===== config.mk =====
export PLATFORM = ihp-sg13g2
export DESIGN_NAME = pipeline_readreg_stage
export DESIGN_NICKNAME = d
export VERILOG_FILES = /design/src/rtl/pipeline_readreg_stage.sv
export SDC_FILE = /design/constraint.sdc
export NUM_CORES = 1
export LEC_CHECK = 0
export ABC_AREA = 1
export BUFFER_PORTS_ARGS = -buffer_cell sg13g2_buf_2
export CELL_PAD_IN_SITES_DETAIL_PLACEMENT = 0
export CELL_PAD_IN_SITES_GLOBAL_PLACEMENT = 2
export CORE_ASPECT_RATIO = 1.5
export CORE_MARGIN = 20
export CORE_UTILIZATION = 36
export DETAILED_ROUTE_END_ITERATION = 8
export GPL_TIMING_DRIVEN = 0
export PLACE_DENSITY_LB_ADDON = 0.1
export SYNTH_ARGS = -nofsm -noshare
export SYNTH_HDL_FRONTEND = slang
export SYNTH_SLANG_ARGS = --single-unit

===== constraint.sdc =====
create_clock -name clk -period 1.7 [get_ports clk]
set_clock_uncertainty 0.1 [all_clocks]
set_input_delay 0.085 -clock clk [delete_from_list [all_inputs] [get_ports clk]]
set_output_delay 0.085 -clock clk [all_outputs]
set_load 0.02 [all_outputs]

===== src/rtl/pipeline_readreg_stage.sv =====
// -----------------------------------------------------------------------------
// pipeline_readreg_stage
//   Register-read pipeline stage between decode and execute. It holds one
//   instruction (control bundle, register numbers and immediate) behind a
//   valid/ready handshake with stall and flush. It also owns the
//   NREAD-read / 1-write register file, which is written by the final
//   stage's writeback. Reads are write-first, so a value being written back
//   this cycle is visible on rdata in the same cycle.
//
// Ports
//   clk, rst            clock; synchronous active-low reset
//   in_valid/in_ready   upstream handshake (in_ready is combinational)
//   flush               kill the instruction held in this stage
//   control_in, readnum_in, imm_in   instruction fields from decode
//   write/writenum/writedata         writeback port into the register file
//   out_valid/out_ready downstream handshake
//   control_out         latched control, zero while the stage holds a bubble
//   readnum_out, imm_out             latched register numbers / immediate
//   rdata               per-port read data, port k at [k*DATA_W +: DATA_W]
//   reg_dump            every register, reg i at [i*DATA_W +: DATA_W]
// -----------------------------------------------------------------------------
module pipeline_readreg_stage #(
    parameter  int unsigned DATA_W = 16,
    parameter  int unsigned NREGS  = 8,
    parameter  int unsigned NREAD  = 3,
    parameter  int unsigned CTRL_W = 22,
    localparam int unsigned RA_W   = $clog2(NREGS)
) (
    input  logic                    clk,
    input  logic                    rst,
    input  logic                    in_valid,
    output logic                    in_ready,
    input  logic                    flush,
    input  logic [CTRL_W-1:0]       control_in,
    input  logic [NREAD*RA_W-1:0]   readnum_in,
    input  logic [DATA_W-1:0]       imm_in,
    input  logic                    write,
    input  logic [RA_W-1:0]         writenum,
    input  logic [DATA_W-1:0]       writedata,
    output logic                    out_valid,
    input  logic                    out_ready,
    output logic [CTRL_W-1:0]       control_out,
    output logic [NREAD*RA_W-1:0]   readnum_out,
    output logic [DATA_W-1:0]       imm_out,
    output logic [NREAD*DATA_W-1:0] rdata,
    output logic [NREGS*DATA_W-1:0] reg_dump
);

    logic                  valid_q, valid_d;
    logic [CTRL_W-1:0]     ctrl_q;
    logic [NREAD*RA_W-1:0] rnum_q;
    logic [DATA_W-1:0]     imm_q;
    logic [DATA_W-1:0]     regs_q [NREGS];
    logic                  accept;

    // Handshake and occupancy next state (flush beats accept beats drain)
    always_comb begin
        in_ready = !valid_q || out_ready;
        accept   = in_valid && in_ready;
        valid_d  = valid_q;
        if (flush) begin
            valid_d = 1'b0;
        end else if (accept) begin
            valid_d = 1'b1;
        end else if (valid_q && out_ready) begin
            valid_d = 1'b0;
        end
    end

    // Pipeline latch and register file; writeback ignores handshake/flush
    always_ff @(posedge clk) begin
        if (!rst) begin
            valid_q <= 1'b0;
            ctrl_q  <= '0;
            rnum_q  <= '0;
            imm_q   <= '0;
            for (int i = 0; i < int'(NREGS); i++) begin
                regs_q[i] <= '0;
            end
        end else begin
            valid_q <= valid_d;
            if (accept) begin
                ctrl_q <= control_in;
                rnum_q <= readnum_in;
                imm_q  <= imm_in;
            end
            if (write) begin
                regs_q[writenum] <= writedata;
            end
        end
    end

    // Write-first read ports; bypass does not depend on out_valid
    for (genvar k = 0; k < int'(NREAD); k++) begin : g_read
        logic [RA_W-1:0] num;
        assign num = rnum_q[k*RA_W +: RA_W];
        assign rdata[k*DATA_W +: DATA_W] =
            (write && (writenum == num)) ? writedata : regs_q[num];
    end

    for (genvar i = 0; i < int'(NREGS); i++) begin : g_dump
        assign reg_dump[i*DATA_W +: DATA_W] = regs_q[i];
    end

    // A bubble presents an all-zero control word, i.e. a NOP downstream
    assign out_valid   = valid_q;
    assign control_out = valid_q ? ctrl_q : '0;
    assign readnum_out = rnum_q;
    assign imm_out     = imm_q;

endmodule

-- Word-level counts from Yosys, hierarchy flattened
Memories as Yosys holds them, arrays and structs flattened. A register that Yosys moved wholly into a read port is not among the register bits.
Index checks and enable logic that the tools add are counted.
- output and inout bits: 225
- latch bits: 0
- RAM bits: 128
- memories: 1
- bits in registers: 48
- ROM bits: 0
- bitwise gates (word level): 1
- multipliers: 0
- eq/ne operators: 3
- reductions and logical operators: 10
- magnitude comparators: 0
- $add $sub $neg: 0
- shift-type cells: 0
- div/mod/pow operators: 0
- muxes and demuxes: 19
- memories (memory ; depth ; width ; rd ports ; clocked after Yosys merged registers in ; wr ports ; RTL line ; text):
    regs_q ; 8 ; 16 ; 11 ; 3 ; 8 ; 53 ; logic [DATA_W-1:0] regs_q [NREGS];
- operator list (operator ; number):
    $mux 16 ; 4
    $mux 22 ; 1
    $mux 3 ; 7
    $reduce_or 16->1 ; 1
    $eq 3x3->1 ; 3
    $mux 1 ; 7
    $logic_and 1x1->1 ; 5
    $reduce_bool 2->1 ; 1
    $reduce_or 2->1 ; 1
    $logic_not 1->1 ; 1
    $logic_or 1x1->1 ; 1
    $not 1->1 ; 1

-- Longest topological paths before layout
Gate-level depths: netlist (run 1).
- depth in word-level cells: 5
- mapped depth: 10
- mapped depth without buffers: 8

-- Worst setup path after synthesis (run 1)
OpenSTA, ideal clock, no wires.
- path type: register to register
- start: reg valid_q, in the netlist out_valid
- end: reg (tool-made name)
- required time: 1.473 ns
- buffers on the path: 4
- cell stages (with the launch flop): 9
- arrival: 0.896 ns
- setup slack: 0.577 ns
- cell sequence: dfrbpq_1 > buf_8 > nand2_1 > nand2_1 > buf_2 > buf_8 > buf_8 > o21ai_1 > a21oi_1
- RTL lines (item ; RTL line ; text):
    start: declaration ; 49 ; logic valid_q, valid_d;
    start signal: assignment ; 81 ; valid_q <= valid_d;

==> flow_summary_export.csv, run 1 <==
group,metric,value,unit
run,cap_viol_max_count,0,
synth,synth_mux_area_frac,0,
power_and_ir_drop,swShare,0.223,
die,core_area,61700,um^2
die,die_height,347,um
timing,fin_crit_sh,1.01,
cells_and_area,antenna_cells,0,
setup_path,criticalPathCategory,"in -> reg",
die,start_util,0.366,
clock_network,cts.sinks,185,
grt,grt_pass1_wl,120000,um
timing,setup_violations,1,
synth,avgSynthCellArea,12.4,um^2
power_and_ir_drop,p_sw,3.25,mW
clock_network,cts_tree,"built",
setup_path,startpoint_type,"input pin",
die,die_w,245,um
synth,synth_area,22600,um^2
routing,drtIter0Drc,1087,
cells_and_area,final_nets,2596,
die,die-area,84800,um^2
clock_network,numCtsBuffers,49,
timing,fmax,583,MHz
synth,synth_common_cells,"nand2_1, nand3_1, inv_1",
synth,yosysTopAreaCell,"dfrbpq_1",
cells_and_area,fillers,3750,
power_and_ir_drop,clockPowerShare,0.403,
place,dp_hpwl,72700,um
place,place_area,27400,um^2
synth,synthTopCellsByArea,"dfrbpq_1, nand2_1, nand3_1",
synth,yosysUniqueCellTypes,23,
routing,drt_first_pass_iters,4,
routing,viasPerCell,5.77,
power_and_ir_drop,power_frac_comb,0.174,
setup_path,endpoint_kind,"flip-flop",
synth,yosys_warnings,1,
synth,synth-xor-area-share,0.00193,
place,io_buffers,294,
cells_and_area,final_cells,2529,
routing,drc,0,
clock_network,cts_buffer_depth,3,
timing,maxSlewHeadroom,0.845,
place,finalWeightedCongestion,0.560,
setup_path,worstPathArrival,1800,ps
cells_and_area,design_area,32500,um^2
synth,synth_ff_type,"dfrbpq_1",
cells_and_area,final-seq-area,9070,um^2
grt,gr-total-overflow,0,
clock_network,htreeDepth,5,
setup_path,cp.required,1780,ps
synth,synth_top_cell_area_share,0.401,
timing,rsz0062_at_grt,"true",
synth,synth-compound-area-share,0.0963,
routing,ant_nets,0,
die,io_pins,297,
hold_path,hold_class,"in -> reg",
synth,synth-simple-area-share,0.373,
power_and_ir_drop,p_seq_frac,0.423,
synth,yosysMostFrequentCell,"nand2_1",
cells_and_area,layout-drive-gt1-share,0.251,
power_and_ir_drop,intPower,11.4,mW
timing,fin_crit,1720,ps
grt,antenna_found_initial,0,
power_and_ir_drop,cellLeakagePower,2040,nW
cells_and_area,multi_input_area,10700,um^2
clock_network,root_buffer,"buf_16",
timing,fin_setup_tns,-16.1,ps
timing,finalMaxSlewViolations,0,
routing,post_drt_wl_per_cell,34.7,um
setup_path,worstPathMaxFanout,7,
synth,synth-seq-area-share,0.401,
grt,grt_pass1_vias,13900,
outcome,outcome,"finished, violations left",
routing,postRouteWirelength,87700,um
timing,drv_fanout,1,
power_and_ir_drop,vdd_ir_drop_max,15500,uV
die,num_tap_cells,0,
grt,gr-usage-all-layers,0.133,
place,dp.cells,2404,
synth,ys_seq_elements,185,
clock_network,clkLatencyLatePin,300,ps
synth,syn-instance-count,1820,
clock_network,cts.clk_slew.worst_paths,20,ps
outcome,violations,"fanout limit, setup timing",
power_and_ir_drop,powerDensity,449,nW/um^2
routing,vias,14600,
timing,tightestPinTransition,388,ps
timing,hold_violations,0,
timing,fin_ws,-16.1,ps
cells_and_area,areaGrowthSynthToFinish,44.1,%
die,rows,80,
cells_and_area,utilization,0.528,
synth,synth_comb_area_leader,"simple AND/OR/NAND/NOR gates",
grt,grt_max_degree,17,
[flip-flops by register name (all words and copies together) (netlist names), named ones only]
signal	flops
out_valid	1
readnum_out	9
ctrl_q	22
imm_out	16
regs_q	128
[path summary, 6_finish.rpt]
kind	startpoint	to	slack [ps]	cells after the start
setup / recovery	writenum[1]	regs_q[0][4]	-20	7
setup reg to reg	out_valid	readnum_out[8]	130	9
hold reg to reg	imm_out[3]	imm_out[3]	180	2
hold / removal	writedata[7]	regs_q[7][7]	130	3
[placed cells by master (no fill, tap or decap)]
cell / instances
a21oi_1: 48
nor3_2: 3
nor2_1: 58
dfrbpq_1: 181
tiehi: 185
buf_8: 77
buf_4: 45
inv_8: 4
xor2_1: 3
nand2_2: 69
nor3_1: 2
inv_4: 8
buf_1: 51
dfrbpq_2: 4
nand2_1: 576
a21oi_2: 8
inv_1: 217
o21ai_1: 179
buf_16: 70
nand3_1: 288
dlygate4sd3_1: 58
buf_2: 338
nor2b_1: 48
nor2_2: 4
inv_2: 5
[power groups by stage]
stage	clock, mW	sequential [mW]	combinational (mW)
after floorplan	0	6.24	1.10
after global placement	0	6.21	1.94
after detailed placement	0	6.21	2.06
after CTS	5.96	6.17	2.35
after global routing	6.15	6.19	2.72
final	5.89	6.18	2.54
[logic make-up (layout without fill, tap and decap cells)]
kind of cell / after synthesis / after routing
other cells: 1 / 185
simple gates: 1048 / 1048
buf+inv: 348 / 873
xor+xnor: 3 / 3
flops: 185 / 185
compound gates: 235 / 235
[cell type report]
cell class	count	area share
inverter	227	0.0411
clock inverter	7	0.00117
timing repair buffer	472	0.180
clock buffer	49	0.0683
tie	185	0.0413
multi-input combinational	1286	0.330
buffer	118	0.0599
sequential	185	0.279
[what timing repair did]
action	CTS	global route
pin swaps	17	42
endpoints found under the hold margin	92	0
setup endpoints to repair	48	51
hold buffers	58	0
setup buffers	8	6
gates resized for setup	192	97
[critical path, cell delays in order]
cell and delay, ps:
dlygate4sd3_1 390, buf_8 100, nor2_2 110, dlygate4sd3_1 450
nand2_2 150, o21ai_1 120, dlygate4sd3_1 400
[routing by layer]
metal,wire length (um),global-route usage,vias to the layer above,part of all wire
Metal1,-,-,7128,-
Metal2,45200,0.347,6786,0.52
Metal3,35200,0.192,671,0.40
Metal4,7140,0.0105,9,0.081
Metal5,84,0,-,0.00096
[per-stage QoR]
step           power (mW)  setup WS [ps]  hold slack, ps
6_report             14.6          -16.1             128
2_1_floorplan        7.34            577            43.1
4_1_cts              14.5          -38.6            23.2
3_3_place_gp         8.14            318             104
5_1_grt              15.1          -83.1            65.9
3_5_place_dp         8.28           -294             104
Power figures use the tool's default switching activity.
==> run 2: changes to the inputs <==
--- a/config.mk
+++ b/config.mk
@@ -5,16 +5,17 @@
 export SDC_FILE = /design/constraint.sdc
 export NUM_CORES = 1
 export LEC_CHECK = 0
-export ABC_AREA = 1
+export ABC_AREA = 0
 export BUFFER_PORTS_ARGS = -buffer_cell sg13g2_buf_2
 export CELL_PAD_IN_SITES_DETAIL_PLACEMENT = 0
 export CELL_PAD_IN_SITES_GLOBAL_PLACEMENT = 2
 export CORE_ASPECT_RATIO = 1.5
 export CORE_MARGIN = 20
-export CORE_UTILIZATION = 36
+export CORE_UTILIZATION = 42
 export DETAILED_ROUTE_END_ITERATION = 8
 export GPL_TIMING_DRIVEN = 0
 export PLACE_DENSITY_LB_ADDON = 0.1
 export SYNTH_ARGS = -nofsm -noshare
 export SYNTH_HDL_FRONTEND = slang
 export SYNTH_SLANG_ARGS = --single-unit
+export TNS_END_PERCENT = 20
==> run 2 against run 1 <==
  * The run ends with fanout limit unresolved
  * Combinational power decreased by 37%
  * Largest cell class unchanged
  * First-iteration DRC count decreased by 32%
  * Critical endpoint is now rdata[4]
  * Count of clock-buffer cells in the layout did not move
==> flow_summary_export.csv, run 2 <==
group,metric,value,unit
grt,grt.metal2_usage,0.340,
synth,yosysTopAreaCell,"dfrbpq_1",
timing,hold_slack,29.5,ps
synth,yosysMostFrequentCell,"mux2_1",
cells_and_area,design_area,30000,um^2
routing,ant_nets,0,
setup_path,worstPathCellList,"buf_8 -> buf_8 -> buf_16 -> mux4_1 -> mux2_1 -> mux2_2 -> buf_8",
clock_network,clkLatencyLatePin,380,ps
synth,ys_seq_elements,185,
grt,grt_pass1_wl,92900,um
setup_path,crit_slowest_cell,"mux4_1",
clock_network,cts_tree,"built",
routing,drc,0,
outcome,outcome,"finished, violations left",
synth,synth_area,21200,um^2
place,dp_hpwl,54700,um
routing,postRouteWirelength,67100,um
grt,gr-total-overflow,0,
routing,post_drt_wl_per_cell,40.6,um
synth,yosys_warnings,1,
clock_network,htreeDepth,5,
synth,yosysUniqueCellTypes,25,
timing,hold_violations,0,
setup_path,startpoint_type,"flip-flop",
place,place_area,25800,um^2
grt,grt_max_degree,17,
routing,dr_wl_metal3,26400,um
power_and_ir_drop,clockPowerShare,0.355,
timing,setup_violations,0,
cells_and_area,final_common_cell,"buf_2",
grt,gr-usage-all-layers,0.125,
die,die_w,224,um
timing,fin_crit,1690,ps
die,core_area,49900,um^2
cells_and_area,largest_reg_flops,128,
setup_path,worstPathArrival,1500,ps
synth,syn-instance-count,944,
run,cap_viol_max_count,0,
cells_and_area,areaGrowthSynthToFinish,41.4,%
cells_and_area,final_cells,1654,
setup_path,cp.required,1510,ps
routing,drt_first_pass_iters,4,
hold_path,hold_class,"in -> reg",
cells_and_area,final_nets,1721,
setup_path,criticalPathCategory,"reg -> out",
place,place_ws,-150,ps
die,io_pins,297,
cells_and_area,layout_common_cells,"buf_2, mux2_1, tiehi, dfrbpq_1, and2_1",
timing,finalMaxSlewViolations,0,
power_and_ir_drop,p_seq_frac,0.512,
power_and_ir_drop,vdd_ir_drop_max,11500,uV
timing,fmax,593,MHz
synth,synth-seq-area-share,0.427,
die,start_util,0.425,
grt,top_usage_layer,"Metal2",
power_and_ir_drop,p_total,12.0,mW
timing,fin_crit_sh,0.992,
power_and_ir_drop,powerDensity,400,nW/um^2
timing,fin_ws,13.1,ps
die,die_height,315,um
clock_network,root_buffer,"buf_8",
clock_network,cts_buffer_depth,3,
die,die-area,70500,um^2
timing,rsz0062_at_grt,"true",
timing,tightestPinTransition,395,ps
power_and_ir_drop,cellLeakagePower,1500,nW
grt,antenna_found_initial,0,
timing,maxSlewHeadroom,0.843,
power_and_ir_drop,swShare,0.187,
synth,synth_top_cell_area_share,0.427,
power_and_ir_drop,p_sw,2.25,mW
cells_and_area,antenna_cells,0,
cells_and_area,layout-drive-gt1-share,0.285,
timing,drv_fanout,1,
synth,avgSynthCellArea,22.5,um^2
synth,synthTopCellsByArea,"dfrbpq_1, mux2_1, mux4_1",
grt,use_metal4,0.0135,
setup_path,endpoint_kind,"output port",
setup_path,crit_path_frequent_cell,"buf_8",
grt,grt_util_metal3,0.168,
setup_path,critical_path.top_delay_family,"multiplexers",
clock_network,cts.sinks,185,
synth,synth_ff_type,"dfrbpq_1",
synth,synth_common_cells,"mux2_1, dfrbpq_1, and2_1",
clock_network,numCtsBuffers,49,
setup_path,slowest_delay,250,ps
die,rows,72,
power_and_ir_drop,power_frac_comb,0.133,
setup_path,path_buf_inv,4,
routing,drt-metal2-wl,37100,um
outcome,violations,"fanout limit",
die,num_tap_cells,0,
place,finalWeightedCongestion,0.581,
cells_and_area,regMostFlops,"regs_q",
routing,vias,10200,
power_and_ir_drop,intPower,9.77,mW
routing,viasPerCell,6.16,
clock_network,cts.clk_slew.worst_paths,30,ps
grt,grt_pass1_vias,10400,
routing,metal4_length,3610,um
place,io_buffers,291,
routing,drtIter0Drc,741,
setup_path,worstPathMaxFanout,8,
place,dp.cells,1508,
==> run 2: kinds of logic after synthesis <==
logic type             after synthesis  synth area share
buffers and inverters              119            0.0698
XOR/XNOR                             9           0.00616
AO/OA/AOI/OAI                       94            0.0402
multiplexers                       320             0.364
flip-flops                         185             0.427
other                                1          0.000342
AND/OR/NAND/NOR                    216            0.0926
==> run 2: what timing repair did <==
action / CTS / global route
hold buffers: 79 / 0
setup buffers: 5 / 6
setup endpoints to repair: 48 / 43
pin swaps: 0 / 3
hold endpoints to repair: 107 / 0
resized for setup: 126 / 45
==> run 2: stage by stage <==
stage          TNS, ps   util
2_1_floorplan        0      -
3_3_place_gp         0  0.505
3_5_place_dp     -1830  0.518
4_1_cts           -112  0.593
5_1_grt           -646  0.601
6_report             0  0.601
==> run 2: metal layers <==
layer / vias to the layer above / part of all wire
Metal5: - / 0
Metal4: 0 / 0.054
Metal3: 328 / 0.39
Metal2: 4936 / 0.55
Metal1: 4929 / -
==> run 2: worst paths after layout <==
kind,startpoint,to,slack (ps),depth (start not counted)
worst min register to register,ctrl_q[4],ctrl_q[4],200,2
worst min-delay path,out_ready,ctrl_q[2],30,6
worst max register to register,out_valid,ctrl_q[14],90,9
worst max-delay path,flip-flop,rdata[4],10,7
==> run 2: power by group through the flow <==
stage                     Combinational (mW)  Sequential (mW)  Clock [mW]
after global routing                    1.68             6.16        4.50
after floorplan                        0.807             6.22           0
after detailed placement                1.33             6.19           0
final                                   1.60             6.15        4.27
after global placement                  1.26             6.19           0
after CTS                               1.54             6.14        4.30
==> run 2: final cells by class <==
| class | instances | area [um^2] |
|---|---|---|
| multi-input cells | 639 | 10700 |
| plain buffers | 116 | 1800 |
| repair buffers | 470 | 5530 |
| clock buffers | 49 | 1500 |
| flip-flops and latches | 185 | 9080 |
| fillers | 2543 | 19900 |
| clock inverters | 7 | 38.1 |
| inverters | 3 | 18.1 |
| tie cells | 185 | 1340 |
==> run 2: worst min-delay path: cells and delay by family <==
| family | cells | cell delay (ps) |
|---|---|---|
| and+or+nand+nor | 1 | 30 |
| AOI/OAI and AO/OA | 2 | 140 |
| buffers and inverters | 3 | 220 |
==> run 3: changes to the inputs <==
--- a/config.mk
+++ b/config.mk
@@ -15,6 +15,7 @@
 export DETAILED_ROUTE_END_ITERATION = 8
 export GPL_TIMING_DRIVEN = 0
 export PLACE_DENSITY_LB_ADDON = 0.1
+export SETUP_SLACK_MARGIN = 0.4
 export SYNTH_ARGS = -nofsm -noshare
 export SYNTH_HDL_FRONTEND = slang
 export SYNTH_SLANG_ARGS = --single-unit
==> run 3 against run 2 <==
  * The flow still finishes with violations (fanout limit)
  * Global-route usage increased by 0.053 points
  * Combinational power grew 9%
  * Maximum frequency grew 1.6%
  * Critical endpoint is now rdata[16]
  * Final area is 4.0% higher
  * Setup slack better by 26 ps
  * Power rose by 1.2%
  * Worst hold slack got worse by 9.8 ps
  * Via count increased by 1.4%
  * Cell count increased by 0.67%
  * First-iteration DRC count decreased by 1.9%
==> flow_summary_export.csv, run 3 (same netlist as run 2, synthesis figures left out) <==
group,metric,value,unit
routing,drt_first_pass_iters,5,
grt,grt_max_degree,17,
routing,ant_nets,0,
timing,maxSlewHeadroom,0.841,
place,dp_hpwl,54700,um
timing,tightestPinTransition,399,ps
die,die-area,70500,um^2
timing,finalMaxSlewViolations,0,
grt,gr-usage-all-layers,0.125,
grt,antenna_found_initial,0,
clock_network,cts_tree,"built",
timing,fin_crit_sh,0.977,
cells_and_area,antenna_cells,0,
routing,drtIter0Drc,727,
cells_and_area,final_common_cell,"buf_2",
place,finalWeightedCongestion,0.581,
cells_and_area,design_area,31200,um^2
grt,grt_pass1_vias,10400,
timing,rsz0062_at_grt,"true",
setup_path,endpoint_kind,"output port",
die,rows,72,
setup_path,worstPathMaxFanout,4,
cells_and_area,layout-drive-gt1-share,0.317,
cells_and_area,final-seq-area,9080,um^2
timing,fin_setup_tns,0,ps
grt,grt_pass1_wl,93300,um
die,io_pins,297,
clock_network,cts.sinks,185,
die,die_height,315,um
timing,fin_crit,1660,ps
routing,vias,10300,
routing,drc,0,
setup_path,criticalPathCategory,"reg -> out",
outcome,violations,"fanout limit",
power_and_ir_drop,powerDensity,389,nW/um^2
clock_network,numCtsBuffers,49,
clock_network,cts.clk_slew.worst_paths,30,ps
routing,viasPerCell,6.21,
timing,hold_violations,0,
cells_and_area,final_nets,1732,
power_and_ir_drop,p_total,12.2,mW
clock_network,cts_buffer_depth,3,
setup_path,startpoint_type,"flip-flop",
grt,grt.metal2_usage,0.344,
cells_and_area,fillers,2443,
grt,gr-total-overflow,0,
routing,post_drt_wl_per_cell,40.8,um
setup_path,worstPathArrival,1480,ps
place,dp.cells,1508,
clock_network,htreeDepth,5,
power_and_ir_drop,cellLeakagePower,1470,nW
cells_and_area,final_cells,1665,
setup_path,r2r_setup_slack,480,ps
cells_and_area,multi_input_area,10700,um^2
timing,drv_fanout,1,
run,cap_viol_max_count,0,
die,core_area,49900,um^2
grt,top_usage_layer,"Metal2",
grt,use_metal4,0.0110,
die,die_w,224,um
die,start_util,0.425,
grt,grt_util_metal3,0.169,
hold_path,hold_class,"in -> reg",
routing,postRouteWirelength,68000,um
setup_path,cp.required,1510,ps
cells_and_area,utilization,0.625,
power_and_ir_drop,vdd_ir_drop_max,8340,uV
outcome,outcome,"finished, violations left",
place,place_area,25800,um^2
cells_and_area,regMostFlops,"regs_q",
clock_network,clkLatencyLatePin,380,ps
timing,setup_violations,0,
place,io_buffers,291,
cells_and_area,areaGrowthSynthToFinish,47.1,%
die,num_tap_cells,0,
cells_and_area,largest_reg_flops,128,
timing,fmax,602,MHz
clock_network,root_buffer,"buf_8",
cells_and_area,layout_common_cells,"buf_2, mux2_1, tiehi, dfrbpq_1, and2_1",
run 3: timing repair:
item	in CTS	in global routing
resized for setup	167	128
endpoints found under the hold margin	107	0
setup endpoints to repair	102	164
setup buffers	17	15
hold buffers	69	0
pin swaps	2	8
run 3: final cells by class:
type,count,area share
Tie cell,185,0.0430
Inverter,3,0.000698
Clock buffer,49,0.0482
Multi-Input combinational cell,639,0.343
Sequential cell,185,0.291
Buffer,116,0.0643
Clock inverter,7,0.00122
Timing Repair Buffer,481,0.208
run 3: routing by layer:
layer | up-vias | routed length, um
Metal2 | 4980 | 36800
Metal1 | 4952 | -
Metal4 | 7 | 4690
Metal3 | 394 | 26400
Metal5 | - | 36
run 3: path summary, 6_finish.rpt:
kind | start | cells after the start | end
worst min-delay path | out_ready | 6 | ctrl_q[2]
worst max-delay path | flip-flop | 7 | rdata[16]
worst min register to register | ctrl_q[4] | 2 | ctrl_q[4]
worst max register to register | out_valid | 10 | imm_out[10]
run 3: critical path, cell delays in order (launching register included):
cell and delay, ps:
dfrbpq_2 190, buf_8 90, buf_2 80, buf_8 70
mux4_1 250, mux2_1 130, mux2_2 180, buf_8 100
run 3: metrics by stage:
| stage | setup slack, ps | hold WS (ps) |
|---|---|---|
| after floorplan | 553 | 43.1 |
| after global placement | 244 | 115 |
| after detailed placement | -150 | 115 |
| after CTS | 9.63 | 0.502 |
| after global routing | -55.4 | 12.3 |
| final | 39.1 | 19.7 |
run 3: power breakdown:
part | internal [mW] | total (mW) | switching, mW
Combinational | 1.01 | 1.74 | 0.733
Clock | 2.81 | 4.27 | 1.46
Sequential | 6.07 | 6.15 | 0.0798
